`src/rtl/single_spi_rx_if.sv`:
```
// single_spi_rx_if: SPI pins, expected width and received-frame outputs of the SPI receiver.
interface single_spi_rx_if #(parameter int MAXWIDTH = 128);
    logic                iSClk;
    logic                iCSn;
    logic                iSData;
    logic [7:0]          iDataWidth;
    logic [MAXWIDTH-1:0] oData;
    logic [7:0]          oBitCount;
    logic                oValid;
    logic                oError;
    logic                oBusy;
    modport master (output iSClk, iCSn, iSData, iDataWidth,
                    input  oData, oBitCount, oValid, oError, oBusy);
    modport slave  (input  iSClk, iCSn, iSData, iDataWidth,
                    output oData, oBitCount, oValid, oError, oBusy);
endinterface

```
`src/rtl/single_spi_rx.sv`:
```
// single_spi_rx: oversampled mode-0 SPI slave receiver delivering right-aligned frames
// with bit count, one-cycle valid strobe and width-mismatch/overflow error.
module single_spi_rx #(parameter int MAXWIDTH = 128) (
    input logic           iClk,
    input logic           iRst,
    single_spi_rx_if.slave bus
);
    typedef enum logic [1:0] {S_IDLE, S_RUN, S_DONE} state_t;
    state_t              r_state;
    logic [2:0]          r_sclk;
    logic [2:0]          r_csn;
    logic [1:0]          r_sd;
    logic [1:0]          r_warm;
    logic                r_armed;
    logic [MAXWIDTH-1:0] r_shift;
    logic [7:0]          r_count;
    logic                r_ovf;
    logic [MAXWIDTH-1:0] r_data;
    logic [7:0]          r_bitcnt;
    logic                r_valid;
    logic                r_error;
    logic                w_sclk_rise;
    logic                w_cs_fall;
    logic                w_cs_rise;
    assign w_sclk_rise   = r_sclk[1] & ~r_sclk[2];
    assign w_cs_fall     = ~r_csn[1] & r_csn[2];
    assign w_cs_rise     = r_csn[1] & ~r_csn[2];
    assign bus.oData     = r_data;
    assign bus.oBitCount = r_bitcnt;
    assign bus.oValid    = r_valid;
    assign bus.oError    = r_error;
    assign bus.oBusy     = (r_state != S_IDLE);
    // r_warm keeps the reset value of the CSn synchroniser from arming the receiver
    always_ff @(posedge iClk) begin
        if (iRst) begin
            r_sclk   <= 3'b000;
            r_csn    <= 3'b111;
            r_sd     <= 2'b00;
            r_warm   <= 2'b00;
            r_armed  <= 1'b0;
            r_state  <= S_IDLE;
            r_shift  <= '0;
            r_count  <= 8'd0;
            r_ovf    <= 1'b0;
            r_data   <= '0;
            r_bitcnt <= 8'd0;
            r_valid  <= 1'b0;
            r_error  <= 1'b0;
        end else begin
            r_sclk  <= {r_sclk[1:0], bus.iSClk};
            r_csn   <= {r_csn[1:0], bus.iCSn};
            r_sd    <= {r_sd[0], bus.iSData};
            r_warm  <= {r_warm[0], 1'b1};
            r_valid <= 1'b0;
            if (r_warm[1] && r_csn[1])
                r_armed <= 1'b1;
            case (r_state)
                S_IDLE: if (w_cs_fall && r_armed) begin
                    r_shift <= '0;
                    r_count <= 8'd0;
                    r_ovf   <= 1'b0;
                    r_state <= S_RUN;
                end
                S_RUN: begin
                    if (w_sclk_rise) begin
                        r_count <= (&r_count) ? r_count : r_count + 8'd1;
                        if (r_count < 8'(MAXWIDTH))
                            r_shift <= {r_shift[MAXWIDTH-2:0], r_sd[1]};
                        else
                            r_ovf <= 1'b1;
                    end
                    if (w_cs_rise)
                        r_state <= S_DONE;
                end
                S_DONE: begin
                    r_data   <= r_shift;
                    r_bitcnt <= r_count;
                    r_valid  <= 1'b1;
                    r_error  <= r_ovf | (r_count != bus.iDataWidth);
                    r_state  <= S_IDLE;
                end
                default: r_state <= S_IDLE;
            endcase
        end
    end
endmodule
```
`src/flat_wrapper.sv`:
```
// flat-port wrapper written by rule: the top's interface ports become plain ports
module single_spi_rx_flat 
#(parameter int MAXWIDTH = 128)
  (iClk, iRst, bus_iSClk, bus_iCSn, bus_iSData, bus_iDataWidth, bus_oData, bus_oBitCount, bus_oValid, bus_oError, bus_oBusy);
  single_spi_rx_if #(.MAXWIDTH(MAXWIDTH)) bus_i ();
  input logic iClk;
  input logic iRst;
  input wire logic [$bits(bus_i.iSClk)-1:0] bus_iSClk;
  input wire logic [$bits(bus_i.iCSn)-1:0] bus_iCSn;
  input wire logic [$bits(bus_i.iSData)-1:0] bus_iSData;
  input wire logic [$bits(bus_i.iDataWidth)-1:0] bus_iDataWidth;
  output wire logic [$bits(bus_i.oData)-1:0] bus_oData;
  output wire logic [$bits(bus_i.oBitCount)-1:0] bus_oBitCount;
  output wire logic [$bits(bus_i.oValid)-1:0] bus_oValid;
  output wire logic [$bits(bus_i.oError)-1:0] bus_oError;
  output wire logic [$bits(bus_i.oBusy)-1:0] bus_oBusy;
  assign bus_i.iSClk = bus_iSClk;
  assign bus_i.iCSn = bus_iCSn;
  assign bus_i.iSData = bus_iSData;
  assign bus_i.iDataWidth = bus_iDataWidth;
  assign bus_oData = bus_i.oData;
  assign bus_oBitCount = bus_i.oBitCount;
  assign bus_oValid = bus_i.oValid;
  assign bus_oError = bus_i.oError;
  assign bus_oBusy = bus_i.oBusy;
  single_spi_rx #(.MAXWIDTH(MAXWIDTH)) u_core (.iClk(iClk), .iRst(iRst), .bus(bus_i));
endmodule
```
`config.mk`:
```
export PLATFORM = asap7
export DESIGN_NAME = single_spi_rx_flat
export DESIGN_NICKNAME = d
export VERILOG_FILES = /design/src/rtl/single_spi_rx_if.sv /design/src/rtl/single_spi_rx.sv /design/src/flat_wrapper.sv
export SDC_FILE = /design/constraint.sdc
export NUM_CORES = 1
export LEC_CHECK = 0
export ABC_AREA = 1
export BUFFER_PORTS_ARGS = -buffer_cell BUFx3_ASAP7_75t_R
export CAP_MARGIN = 0
export CORE_ASPECT_RATIO = 1.2
export CORE_MARGIN = 1.5
export CORE_UTILIZATION = 45
export CORNER = TC
export CTS_CLUSTER_DIAMETER = 40
export DETAILED_ROUTE_END_ITERATION = 6
export PLACE_DENSITY = 0.68
export SLEW_MARGIN = 30
export SYNTH_ARGS = -nofsm -noshare
export SYNTH_HDL_FRONTEND = slang
export SYNTH_SLANG_ARGS = --single-unit
export TNS_END_PERCENT = 20
```
`constraint.sdc`:
```
# times in ps, capacitances in fF
create_clock -name iClk -period 240 [get_ports iClk]
set_input_delay 12 -clock iClk [delete_from_list [all_inputs] [get_ports iClk]]
set_output_delay 12 -clock iClk [all_outputs]
set_load 1 [all_outputs]
```
Word level (Yosys, flattened, before mapping)
Cells that the tools add are included.
- output and inout port bits: 139
- register bits: 288
- logic and storage cells: 59
- mux-type cells: 17
- equal/unequal tests: 9
- reduce and logical (&&, ||, !) cells: 10
- add/sub/neg operators: 1
- bitwise gates (word level): 7
- $lt $le $gt $ge: 1
- operators with widths (operator ; number):
    2-to-1 mux 128 bit ; 3
    one-hot mux 128 bit (2 select lines) ; 1
    2-to-1 mux 8 bit ; 3
    one-hot mux 8 bit (2 select lines) ; 1
    AND reduction 4 bit ; 3
    adder 8 x 1 -> 8 bit (second input constant) ; 1
    < comparator 8 bit (second input constant) ; 1
    inequality test 2 x 1 -> 1 bit (second input constant) ; 4
    inequality test 8 bit ; 1
    AND reduction 8 bit ; 1
    2-to-1 mux 1 bit ; 5
    2-to-1 mux 2 bit ; 2
    inequality test 2 bit (second input constant) ; 2
    one-hot mux 2 bit (2 select lines) ; 1
    nonzero test 2 bit ; 2
    bitwise AND 1 bit ; 3
    NOT 1 bit ; 3
    == test 2 x 1 -> 1 bit (second input constant) ; 1
    == test 2 bit (second input constant) ; 1
    logical AND 1 bit ; 2
    zero test 2 bit ; 1
    one-hot mux 1 bit (2 select lines) ; 1
    AND reduction 2 bit ; 1
    bitwise OR 1 bit ; 1

Longest topological paths before layout
Gate-level depths: netlist (run 1).
- word-level depth: 5
- mapped depth: 9

Worst setup path before layout (run 1)
No wires, ideal clock.
- path type: register to register
- start point: register u_core.r_state[0]
- end point: register u_core.r_shift[75]
- arrival time: 236.8 ps
- cell stages (with the launch flop): 9
- library setup time: 20.1 ps
- setup slack: -16.8 ps
- cell sequence: DFFHQNx1 -> INVx1 -> AOI21x1 -> NAND2x2 -> NOR2x2 -> BUFx6f -> BUFx4f -> OA21x2 -> NOR2x2
- word-level cells in the longest chain between the ends: 3
- elaborated cells on any way between the ends: 8
- those cells by class: 4 x eq/ne; 1 x mux; 3 x reduce/logical
- RTL lines (item ; line ; RTL):
    from (decl) ; single_spi_rx.sv:9 ; state_t r_state;
    from (signal assigned) ; single_spi_rx.sv:41 ; r_state <= S_IDLE;
    from (signal assigned) ; single_spi_rx.sv:62 ; r_state <= S_RUN;
    from (signal assigned) ; single_spi_rx.sv:73 ; r_state <= S_DONE;
    == test 2 x 1 -> 1 bit / zero test 2 bit (equally long branches) ; single_spi_rx.sv:57 ; case (r_state)
    inequality test 2 x 1 -> 1 bit (no source line) / nonzero test 2 bit (equally long branches) ; -- ;
    AND reduction 4 bit (no source line) ; -- ;
    to (signal assigned) ; single_spi_rx.sv:68 ; r_shift <= {r_shift[MAXWIDTH-2:0], r_sd[1]};
    to (decl) ; single_spi_rx.sv:15 ; logic [MAXWIDTH-1:0] r_shift;
Several ways; a longest one is shown, not always the timed one.
A chain may end at the register's enable or synchronous reset.

Final worst setup path (run 1)
- start point: register u_core.r_state[0]
- end point: register u_core.r_shift[15]
The elaborated chain is that of the path after synthesis.

==> implementation parameters, run 1 <==
Parameter                              Value

Worst hold path
  Tightest Hold Check Type    input port to register

Clocking
  Number of levels in the clock H-tree    1
  Buffers from clock root to sink, at most    3
  Clock tree from TritonCTS    built
  Clock transition time at the flip-flop clock pins of the worst setup and hold paths    19 ps
  Sink count of the clock tree    288
  Insertion delay to the later sink of the worst-skew pair    approximately 86 ps
  Clock buffer count from CTS    16
  Root Driver    BUFx8_ASAP7_75t_R

Timing
  Actual slew at the worst max-slew pin    about 99 ps
  Worst clock skew on the final layout    between 8 and 9 ps
  Relative slew margins    0.692
  Final setup slack of the worst path    -21.8 ps
  Tmin final    ~260 ps
  Final hold vios    0
  Final number of setup-violating endpoints    149
  RSZ-0062 raised after global routing    yes
  Highest clock rate    3820 MHz
  Ratio of final minimum period to clock period    1.09
  Final Max Tran Viols    0

Synth
  Number of register bits inferred by synthesis    288
  Cell with the most instances after synthesis    OA21x2_ASAP7_75t_R
  Synthesized area divided by synthesized cell count    0.128 um^2
  Adder-cell share of the synthesized area    0
  Post-Syn Area    183 um^2
  XOR/XNOR share of the synthesized area    0.00699
  Asr flop ratio synth    0
  Most frequent cells after synthesis    404 x OA21x2_ASAP7_75t_R, 288 x DFFHQNx1_ASAP7_75t_R, 284 x INVx1_ASAP7_75t_R
  Largest area contributor in the synthesized netlist    DFFHQNx1_ASAP7_75t_R
  Dominant combinational cell family by area after synthesis    compound AO/OA/AOI/OAI gates
  Compound-Gate Fraction of Synth Area    0.318
  Portion of the post-synthesis area used by sequential elements    0.458
  Simple-gate portion of the synthesized area    0.0981
  Proportion of netlist area held by the largest area contributor    0.458
  Post-Syn Instances    1,429
  Syn nets    1,442
  Count of yosys warnings during synthesis    1
  Area contributors post-synth    DFFHQNx1_ASAP7_75t_R 46%, OA21x2_ASAP7_75t_R 22%, OAI21x1_ASAP7_75t_R 8.3%
  Top_reg_cell synth    DFFHQNx1_ASAP7_75t_R
  Number of different library cells in the post-synthesis netlist    25

GRT
  Global Route Usage Sum    0.0733
  Largest net degree at the start of global routing    between 60 and 70
  Global-route wire length before repair    5400 um
  Overflow after GRT    0
  Via count of the first global-routing pass    10,984

Place
  Global placer's final weighted congestion    about 0.53
  Post-detail-place hpwl    ~2200 um
  Total of buffers placed on input and output ports    between 150 and 200
  Pre-CTS WS    -23.7 ps

Drt
  Wire length on M2    approximately 1500 um
  Per-cell via count in the routed design    ~6.6
  Total Wirelength    between 3000 and 4000 um
  First-iteration detailed-routing DRC count    249
  Total via count in the routed design    roughly 12,000
  Average wire per standard cell    1.91 um
  Remaining number of nets flagged by the antenna check after routing    0
  Amount of wire on M4 after detailed routing    197 um
  Sum of M3 wire segment lengths after detailed routing    1650 um
  Remaining DRCs    0
  Detailed-router iteration count before antenna repair    2

Critical path
  R2R Path End    u_core.r_shift[15]
  CP endpoint kind    register
  Setup crit end    u_core.r_shift[15]
  Depth of the worst register-to-register path    9
  Startpoint-to-endpoint class of the critical path    register to register
  Endpoint required time on the critical path    310 ps
  Critical Path Source    u_core.r_state[0]
  Max FO, Critical Path    17
  Critical Path AT    332 ps
  Kind of start point of the critical path    register
  Worst reg-to-reg setup slack    -22 ps
  Reg-to-Reg Start    u_core.r_state[0]

Floorplanning
  Initial cell density of the core    0.456
  Core Rows    81
  Die Footprint    538 um^2
  Area of the core    403 um^2
  Ports placed on the boundary    approximately 150
  Die Y    25.1 um
  Die W    roughly 21 um

Layout
  # diodes    0
  Final-layout fill cell count    a little over 2,000
  Share of final-layout standard cells stronger than drive strength 1    0.453
  Growth of design area from synthesis to finish    17.3%
  Final nets    1,616

Power
  Power Total    between 2 and 3 mW
  Total power divided by cell area    12,800 nW/um^2
  VDD IR max    6200 uV
  Leakage dissipation    between 200 and 300 nW

Job
  Max-cap violation count    0

Status
  Violations in the final reports    negative setup slack
  Run status    finished, violations left
## worst max-delay path: stages, from the launching register on
cell and delay [ps]:
DFFHQNx1_ASAP7_75t_R 61, BUFx3_ASAP7_75t_R 28, NOR2x2_ASAP7_75t_R 14, NAND2x2_ASAP7_75t_R 11, INVx2_ASAP7_75t_R 12, NOR2x2_ASAP7_75t_R 17, BUFx12f_ASAP7_75t_R 26, BUFx12f_ASAP7_75t_R 29
OA21x2_ASAP7_75t_R 22, NOR2x1_ASAP7_75t_R 10
## metal layers
metal / GRT usage / part of all wire
M6: 0 / 0
M2: 0.176 / 0.43
M5: 0.0146 / 0.023
M3: 0.150 / 0.49
M7: 0 / 0
M4: 0.0162 / 0.058
## power by group
group / internal, mW / switching [mW]
Clock: 0.588 / 0.480
Combinational: 0.0906 / 0.115
Sequential: 1.47 / 0.0152
Total: 2.14 / 0.611
## timing repair
item	4_1_cts	5_1_grt
setup endpoints to repair	266	271
resized for setup	21	32
setup buffers	1	6
endpoints found under the hold margin	28	0
hold buffers	22	0
gates cloned	3	6
pin swaps	4	5
## state kept, by name, indices dropped and copies added, names as in the netlist
name and cells:
u_core.bus.oData 128, u_core.r_shift 128, u_core.bus.oBitCount 8, u_core.r_count 8
u_core.r_csn 3, u_core.r_sclk 3, u_core.r_sd 2, u_core.r_state 2
u_core.r_warm 2, u_core.bus.oError 1, u_core.bus.oValid 1, u_core.r_armed 1
u_core.r_ovf 1
## final cells by class
cell class | count | area, um^2 | area share
Sequential cell | 288 | 84.0 | 0.390
Inverter | 286 | 12.9 | 0.0601
Multi-Input combinational cell | 752 | 77.7 | 0.361
Tap cell | 162 | 4.72 | 0.0220
Clock buffer | 25 | 6.72 | 0.0312
Timing Repair Buffer | 259 | 29.1 | 0.135
## cell families (layout without fill, tap and decap cells)
logic type / Yosys count / in the layout
AND/OR/NAND/NOR: 192 / 192
XOR/XNOR: 8 / 8
AO/OA/AOI/OAI: 552 / 552
buffers and inverters: 389 / 570
flip-flops: 288 / 288
## how the worst min path moves through the flow
stage                     from                to  cells past startpoint
floorplan            bus_iSClk  u_core.r_sclk[0]                      1
global placement    bus_iSData    u_core.r_sd[0]                      2
detailed placement  bus_iSData    u_core.r_sd[0]                      2
CTS                  bus_iSClk  u_core.r_sclk[0]                      6
global route         bus_iSClk  u_core.r_sclk[0]                      6
finish               bus_iSClk  u_core.r_sclk[0]                      6
## layout by cell type, fill, tap and decap left out, types with 4 or more instances in the layout
cell	count
BUFx8_ASAP7_75t_R	4
BUFx12f_ASAP7_75t_R	21
AND3x1_ASAP7_75t_R	5
BUFx16f_ASAP7_75t_R	16
AOI21x1_ASAP7_75t_R	14
NOR2x1_ASAP7_75t_R	137
NAND2x1_ASAP7_75t_R	19
BUFx24_ASAP7_75t_R	5
NOR2x2_ASAP7_75t_R	15
INVx1_ASAP7_75t_R	279
OA21x2_ASAP7_75t_R	404
BUFx3_ASAP7_75t_R	184
AND2x2_ASAP7_75t_R	5
DFFHQNx1_ASAP7_75t_R	288
BUFx6f_ASAP7_75t_R	21
NAND2x2_ASAP7_75t_R	5
AO21x1_ASAP7_75t_R	4
XNOR2x2_ASAP7_75t_R	6
BUFx4f_ASAP7_75t_R	6
BUFx2_ASAP7_75t_R	23
OAI21x1_ASAP7_75t_R	130
## through the flow
stage                     setup TNS (ps)  hold slack [ps]  instance area [um^2]  cells  utilization
after floorplan                     -755             19.1                   184   1429            -
after global placement             -2755             34.6                   201   1709        0.500
after detailed placement           -3823             34.7                   201   1709        0.500
after CTS                          -2039             4.64                   212   1760        0.527
after global routing               -3235             8.46                   215   1772        0.534
final                              -1856             11.2                   215   1772        0.534
Note: power is estimated with default switching activity, not from simulation.
==> inputs of run 2 (changes only) <==
--- a/config.mk
+++ b/config.mk
@@ -10,12 +10,13 @@
 export CAP_MARGIN = 0
 export CORE_ASPECT_RATIO = 1.2
 export CORE_MARGIN = 1.5
-export CORE_UTILIZATION = 45
+export CORE_UTILIZATION = 53
 export CORNER = TC
 export CTS_CLUSTER_DIAMETER = 40
 export DETAILED_ROUTE_END_ITERATION = 6
-export PLACE_DENSITY = 0.68
-export SLEW_MARGIN = 30
+export PLACE_DENSITY = 0.78
+export SKIP_LAST_GASP = 1
+export SLEW_MARGIN = 20
 export SYNTH_ARGS = -nofsm -noshare
 export SYNTH_HDL_FRONTEND = slang
 export SYNTH_SLANG_ARGS = --single-unit
==> implementation parameters, run 2 (synthesis results as in run 1) <==
Parameter                              Value

Status
  Run status    finished, violations left
  Violations in the final reports    negative setup slack

Timing
  Final number of setup-violating endpoints    266
  Worst clock skew on the final layout    5.74 ps
  Relative slew margins    0.706
  Post-route setup TNS    -3235 ps
  RSZ-0062 raised after global routing    yes
  Tmin final    259 ps
  Final hold vios    0
  Post-Route Hold Slack    7.01 ps
  Ratio of final minimum period to clock period    1.08
  Final setup slack of the worst path    -19.2 ps
  Highest clock rate    3860 MHz
  Final Max Tran Viols    0
  Actual slew at the worst max-slew pin    94.1 ps

Power
  Power Total    2.76 mW
  Leakage dissipation    248 nW
  VDD IR max    ~3800 uV
  Total power divided by cell area    12,900 nW/um^2

Drt
  Average wire per standard cell    1.82 um
  Remaining DRCs    0
  Detailed-router iteration count before antenna repair    3
  Per-cell via count in the routed design    6.63
  Total via count in the routed design    11,852
  First-iteration detailed-routing DRC count    ~170
  Remaining number of nets flagged by the antenna check after routing    0
  Total Wirelength    3250 um

Clocking
  Clock tree from TritonCTS    built
  Clock transition time at the flip-flop clock pins of the worst setup and hold paths    15 ps
  Number of levels in the clock H-tree    2
  Root Driver    BUFx4_ASAP7_75t_R
  Buffers from clock root to sink, at most    3
  Insertion delay to the later sink of the worst-skew pair    between 90 and 100 ps
  Clock buffer count from CTS    34
  Sink count of the clock tree    288

Layout
  Growth of design area from synthesis to finish    16.3%
  Most common cell after layout, fill and taps aside    OA21x2_ASAP7_75t_R
  Non-filler cells, final    1,788
  Share of final-layout standard cells stronger than drive strength 1    0.463
  Final nets    1,631
  # diodes    0
  Commonest non-fill, non-tap cells in the layout    404 x OA21x2_ASAP7_75t_R, 288 x DFFHQNx1_ASAP7_75t_R, 279 x INVx1_ASAP7_75t_R, 184 x BUFx3_ASAP7_75t_R, 137 x NOR2x1_ASAP7_75t_R
  Final Cell Area    213 um^2

Worst hold path
  Tightest Hold Check Type    input port to register

Place
  Total instance count after detailed placement    1,697
  Total of buffers placed on input and output ports    151
  Post-detail-place hpwl    2220 um
  Standard cell area after detailed placement    201 um^2
  Global placer's final weighted congestion    roughly 0.53

Critical path
  Critical Path AT    337 ps
  Max stage delay cell, worst path    DFFHQNx1_ASAP7_75t_R
  Endpoint required time on the critical path    318 ps
  CP endpoint kind    register
  Max FO, Critical Path    20
  Most common cell on crit path    BUFx12f_ASAP7_75t_R
  Kind of start point of the critical path    register
  Startpoint-to-endpoint class of the critical path    register to register
  Slowest cell delay on critical path    72 ps
  Critical path, cell by cell    INVx2 -> AOI21x1 -> NAND2x2 -> NOR2x2 -> BUFx12f -> BUFx12f -> OA21x2 -> NOR2x1
  Buffers & Inverters on Critical Path    3
  Delay-heaviest family, CP    buffers and inverters

Floorplanning
  Area of the core    343 um^2
  Initial cell density of the core    0.534
  Ports placed on the boundary    roughly 150
  Die W    between 15 and 20 um
  Die Y    23.4 um
  Die Footprint    467 um^2
  Core Rows    75

GRT
  Largest net degree at the start of global routing    50
  Overflow after GRT    0
  Global-route wire length before repair    ~5300 um
  Via count of the first global-routing pass    about 11,000
  Global Route Usage Sum    0.0828

Job
  Max-cap violation count    0
==> run 2: cell count changes in the layout (fill, tap and decap cells not counted), moves of 5 or more <==
cell / before / now
BUFx2_ASAP7_75t_R: 23 / 38
BUFx24_ASAP7_75t_R: 5 / 0
BUFx16f_ASAP7_75t_R: 16 / 0
BUFx12f_ASAP7_75t_R: 21 / 15
BUFx8_ASAP7_75t_R: 4 / 32
==> run 2: per-stage QoR <==
stage | util | setup WS (ps)
after detailed placement | 0.584 | -21.7
after global placement | 0.584 | -17.6
final | 0.622 | -19.2
after global routing | 0.622 | -26.0
after CTS | 0.618 | -15.4
after floorplan | - | -6.67
==> run 2: tightest hold or removal path: stages <==
cell,delay [ps]
BUFx3_ASAP7_75t_R,13
XNOR2x2_ASAP7_75t_R,20
OR3x1_ASAP7_75t_R,14
NOR2x1_ASAP7_75t_R,10
BUFx2_ASAP7_75t_R,18
AOI21x1_ASAP7_75t_R,11
==> run 2: what timing repair did <==
action / 4_1_cts / 5_1_grt
setup endpoints to repair: 219 / 272
hold buffers: 27 / 0
endpoints found under the hold margin: 30 / 0
setup buffers: 1 / 4
resized for setup: 20 / 12
gates cloned: 1 / 2
pin swaps: 2 / 1
==> run 2: final timing paths <==
path | to | startpoint | cells past startpoint | slack [ps]
max reg2reg | u_core.r_shift[111] | u_core.r_state[0] | 8 | -19
max | u_core.r_shift[111] | u_core.r_state[0] | 8 | -19
min reg2reg | u_core.r_csn[1] | u_core.r_csn[0] | 1 | 44
min | u_core.bus.oError | bus_iDataWidth[4] | 6 | 7
==> run 2: layout make-up <==
cell class,instances,area [um^2]
clock inverters,1,0.0729
repair buffers,256,26.7
fillers,1737,130
flip-flops and latches,288,84.0
well taps,150,4.37
clock buffers,55,7.81
multi-input cells,752,77.8
inverters,286,12.7
==> run 2: per-layer routing <==
metal,vias to the layer above,global-route usage,wire [um]
M7,-,0,0
M6,0,0,0
M5,0,0.0200,94
M4,119,0.0254,257
M3,442,0.166,1580
M2,6434,0.191,1320
M1,4857,-,-
==> run 2: report_power, final <==
| group | switching (mW) | total [mW] | internal, mW |
|---|---|---|---|
| logic | 0.115 | 0.202 | 0.0875 |
| registers | 0.0155 | 1.49 | 1.47 |
| clock network | 0.479 | 1.07 | 0.595 |
==> inputs of run 3 (changes only) <==
--- a/config.mk
+++ b/config.mk
@@ -15,6 +15,7 @@
 export CTS_CLUSTER_DIAMETER = 40
 export DETAILED_ROUTE_END_ITERATION = 6
 export PLACE_DENSITY = 0.78
+export REMOVE_ABC_BUFFERS = 1
 export SKIP_LAST_GASP = 1
 export SLEW_MARGIN = 20
 export SYNTH_ARGS = -nofsm -noshare
==> implementation parameters, run 3 (synthesis results as in run 1) <==
Parameter                              Value

Drt
  Total via count in the routed design    11,805
  Total Wirelength    3290 um
  Sum of M3 wire segment lengths after detailed routing    approximately 1600 um
  Per-cell via count in the routed design    6.55
  Average wire per standard cell    ~1.8 um
  Detailed-router iteration count before antenna repair    3
  Remaining DRCs    0
  First-iteration detailed-routing DRC count    303
  Remaining number of nets flagged by the antenna check after routing    0
  Wire length on M2    1370 um
  Amount of wire on M4 after detailed routing    267 um
  Top routing layer in use    M5

Power
  VDD IR max    4360 uV
  Leakage dissipation    246 nW
  Total power divided by cell area    13,300 nW/um^2
  Power Total    2.84 mW

Clocking
  Sink count of the clock tree    around 290
  Number of levels in the clock H-tree    2
  Root Driver    BUFx4_ASAP7_75t_R
  Buffers from clock root to sink, at most    3
  Clock tree from TritonCTS    built
  Clock buffer count from CTS    34
  Clock transition time at the flip-flop clock pins of the worst setup and hold paths    16 ps
  Insertion delay to the later sink of the worst-skew pair    94 ps

Critical path
  Critical Path AT    337 ps
  Kind of start point of the critical path    register
  Startpoint-to-endpoint class of the critical path    register to register
  CP endpoint kind    register
  Max FO, Critical Path    15
  Depth of the worst register-to-register path    9
  Endpoint required time on the critical path    318 ps

Layout
  # diodes    0
  Share of final-layout standard cells stronger than drive strength 1    0.465
  End-of-flow core utilization    0.622
  Non-filler cells, final    1,802
  Growth of design area from synthesis to finish    16.3%
  Final nets    1,641
  Commonest non-fill, non-tap cells in the layout    404 x OA21x2_ASAP7_75t_R, 288 x DFFHQNx1_ASAP7_75t_R, 281 x INVx1_ASAP7_75t_R, 201 x BUFx3_ASAP7_75t_R, 138 x NOR2x1_ASAP7_75t_R
  Most common cell after layout, fill and taps aside    OA21x2_ASAP7_75t_R

Worst hold path
  Cell depth of the worst hold path    6
  Tightest Hold Check Type    input port to register

Timing
  Final number of setup-violating endpoints    173
  Final setup slack of the worst path    -19.0 ps
  Final Max Tran Viols    0
  Relative slew margins    0.736
  Ratio of final minimum period to clock period    1.08
  Worst clock skew on the final layout    6.51 ps
  Tmin final    between 200 and 300 ps
  RSZ-0062 raised after global routing    yes
  Post-route setup TNS    -1534 ps
  Highest clock rate    3860 MHz
  Final hold vios    0
  Actual slew at the worst max-slew pin    84.5 ps

GRT
  Global-route wire length before repair    5440 um
  Overflow after GRT    0
  Largest net degree at the start of global routing    55
  Via count of the first global-routing pass    roughly 11,000
  Global Route Usage Sum    0.0844

Status
  Run status    finished, violations left
  Violations in the final reports    negative setup slack

Floorplanning
  Area of the core    roughly 340 um^2
  Die Y    between 20 and 25 um
  Initial cell density of the core    0.534
  Die Footprint    467 um^2
  Die W    20.0 um
  Ports placed on the boundary    152
  Core Rows    75

Place
  Post-detail-place hpwl    2280 um
  Pre-CTS WS    -16.3 ps
  Total instance count after detailed placement    1,705
  Global placer's final weighted congestion    between 0.5 and 0.6
  Total of buffers placed on input and output ports    151

Job
  Max-cap violation count    0
-- run 3: final timing paths --
check                                          end              start  slack [ps]
worst min register to register    u_core.r_warm[1]   u_core.r_warm[0]          45
worst max register to register  u_core.r_shift[80]     u_core.r_armed         -19
worst max-delay path            u_core.r_shift[80]     u_core.r_armed         -19
worst min-delay path             u_core.bus.oError  bus_iDataWidth[3]           6
-- run 3: cell type report --
cell class,instances,area (um^2)
clock buffer,60,8.70
fill,1744,130
inverter,286,12.7
multi-input combinational,752,77.7
sequential,288,84.0
tap,150,4.37
timing repair buffer,266,26.0
-- run 3: repair_timing --
| item | in CTS | in global routing |
|---|---|---|
| pin swaps | 0 | 3 |
| endpoints found under the setup margin | 152 | 258 |
| hold buffers | 24 | 0 |
| hold endpoints to repair | 58 | 0 |
| resized for setup | 2 | 8 |
| cloned | 0 | 3 |
| setup buffers | 1 | 9 |
-- run 3: worst max-delay path, cell delays in order (launching register included) --
cell                  delay [ps]
DFFHQNx1_ASAP7_75t_R          57
NOR2x1_ASAP7_75t_R            21
NAND2x2_ASAP7_75t_R           18
NAND2x2_ASAP7_75t_R           13
NAND2x2_ASAP7_75t_R           15
NOR2x2_ASAP7_75t_R            20
BUFx6f_ASAP7_75t_R            29
BUFx6f_ASAP7_75t_R            30
OA21x2_ASAP7_75t_R            24
NOR2x2_ASAP7_75t_R            10
-- run 3: where the power goes --
group	switching (mW)	internal [mW]	total, mW	leakage [nW]
clock network	0.490	0.667	1.16	11.4
logic	0.115	0.0844	0.200	171
registers	0.0154	1.47	1.49	63.3
total	0.621	2.22	2.84	246
-- run 3: layer usage --
layer,up-vias,GRT usage
M4,100,0.0254
M6,0,0
M1,4881,-
M7,-,0
M2,6327,0.202
M5,0,0.0175
M3,497,0.167
-- run 3: through the flow --
step,hold slack (ps),instance area (um^2)
floorplan,6.71,174
global placement,34.5,201
detailed placement,35.0,201
CTS,0.313,212
global route,0.701,213
finish,5.60,213
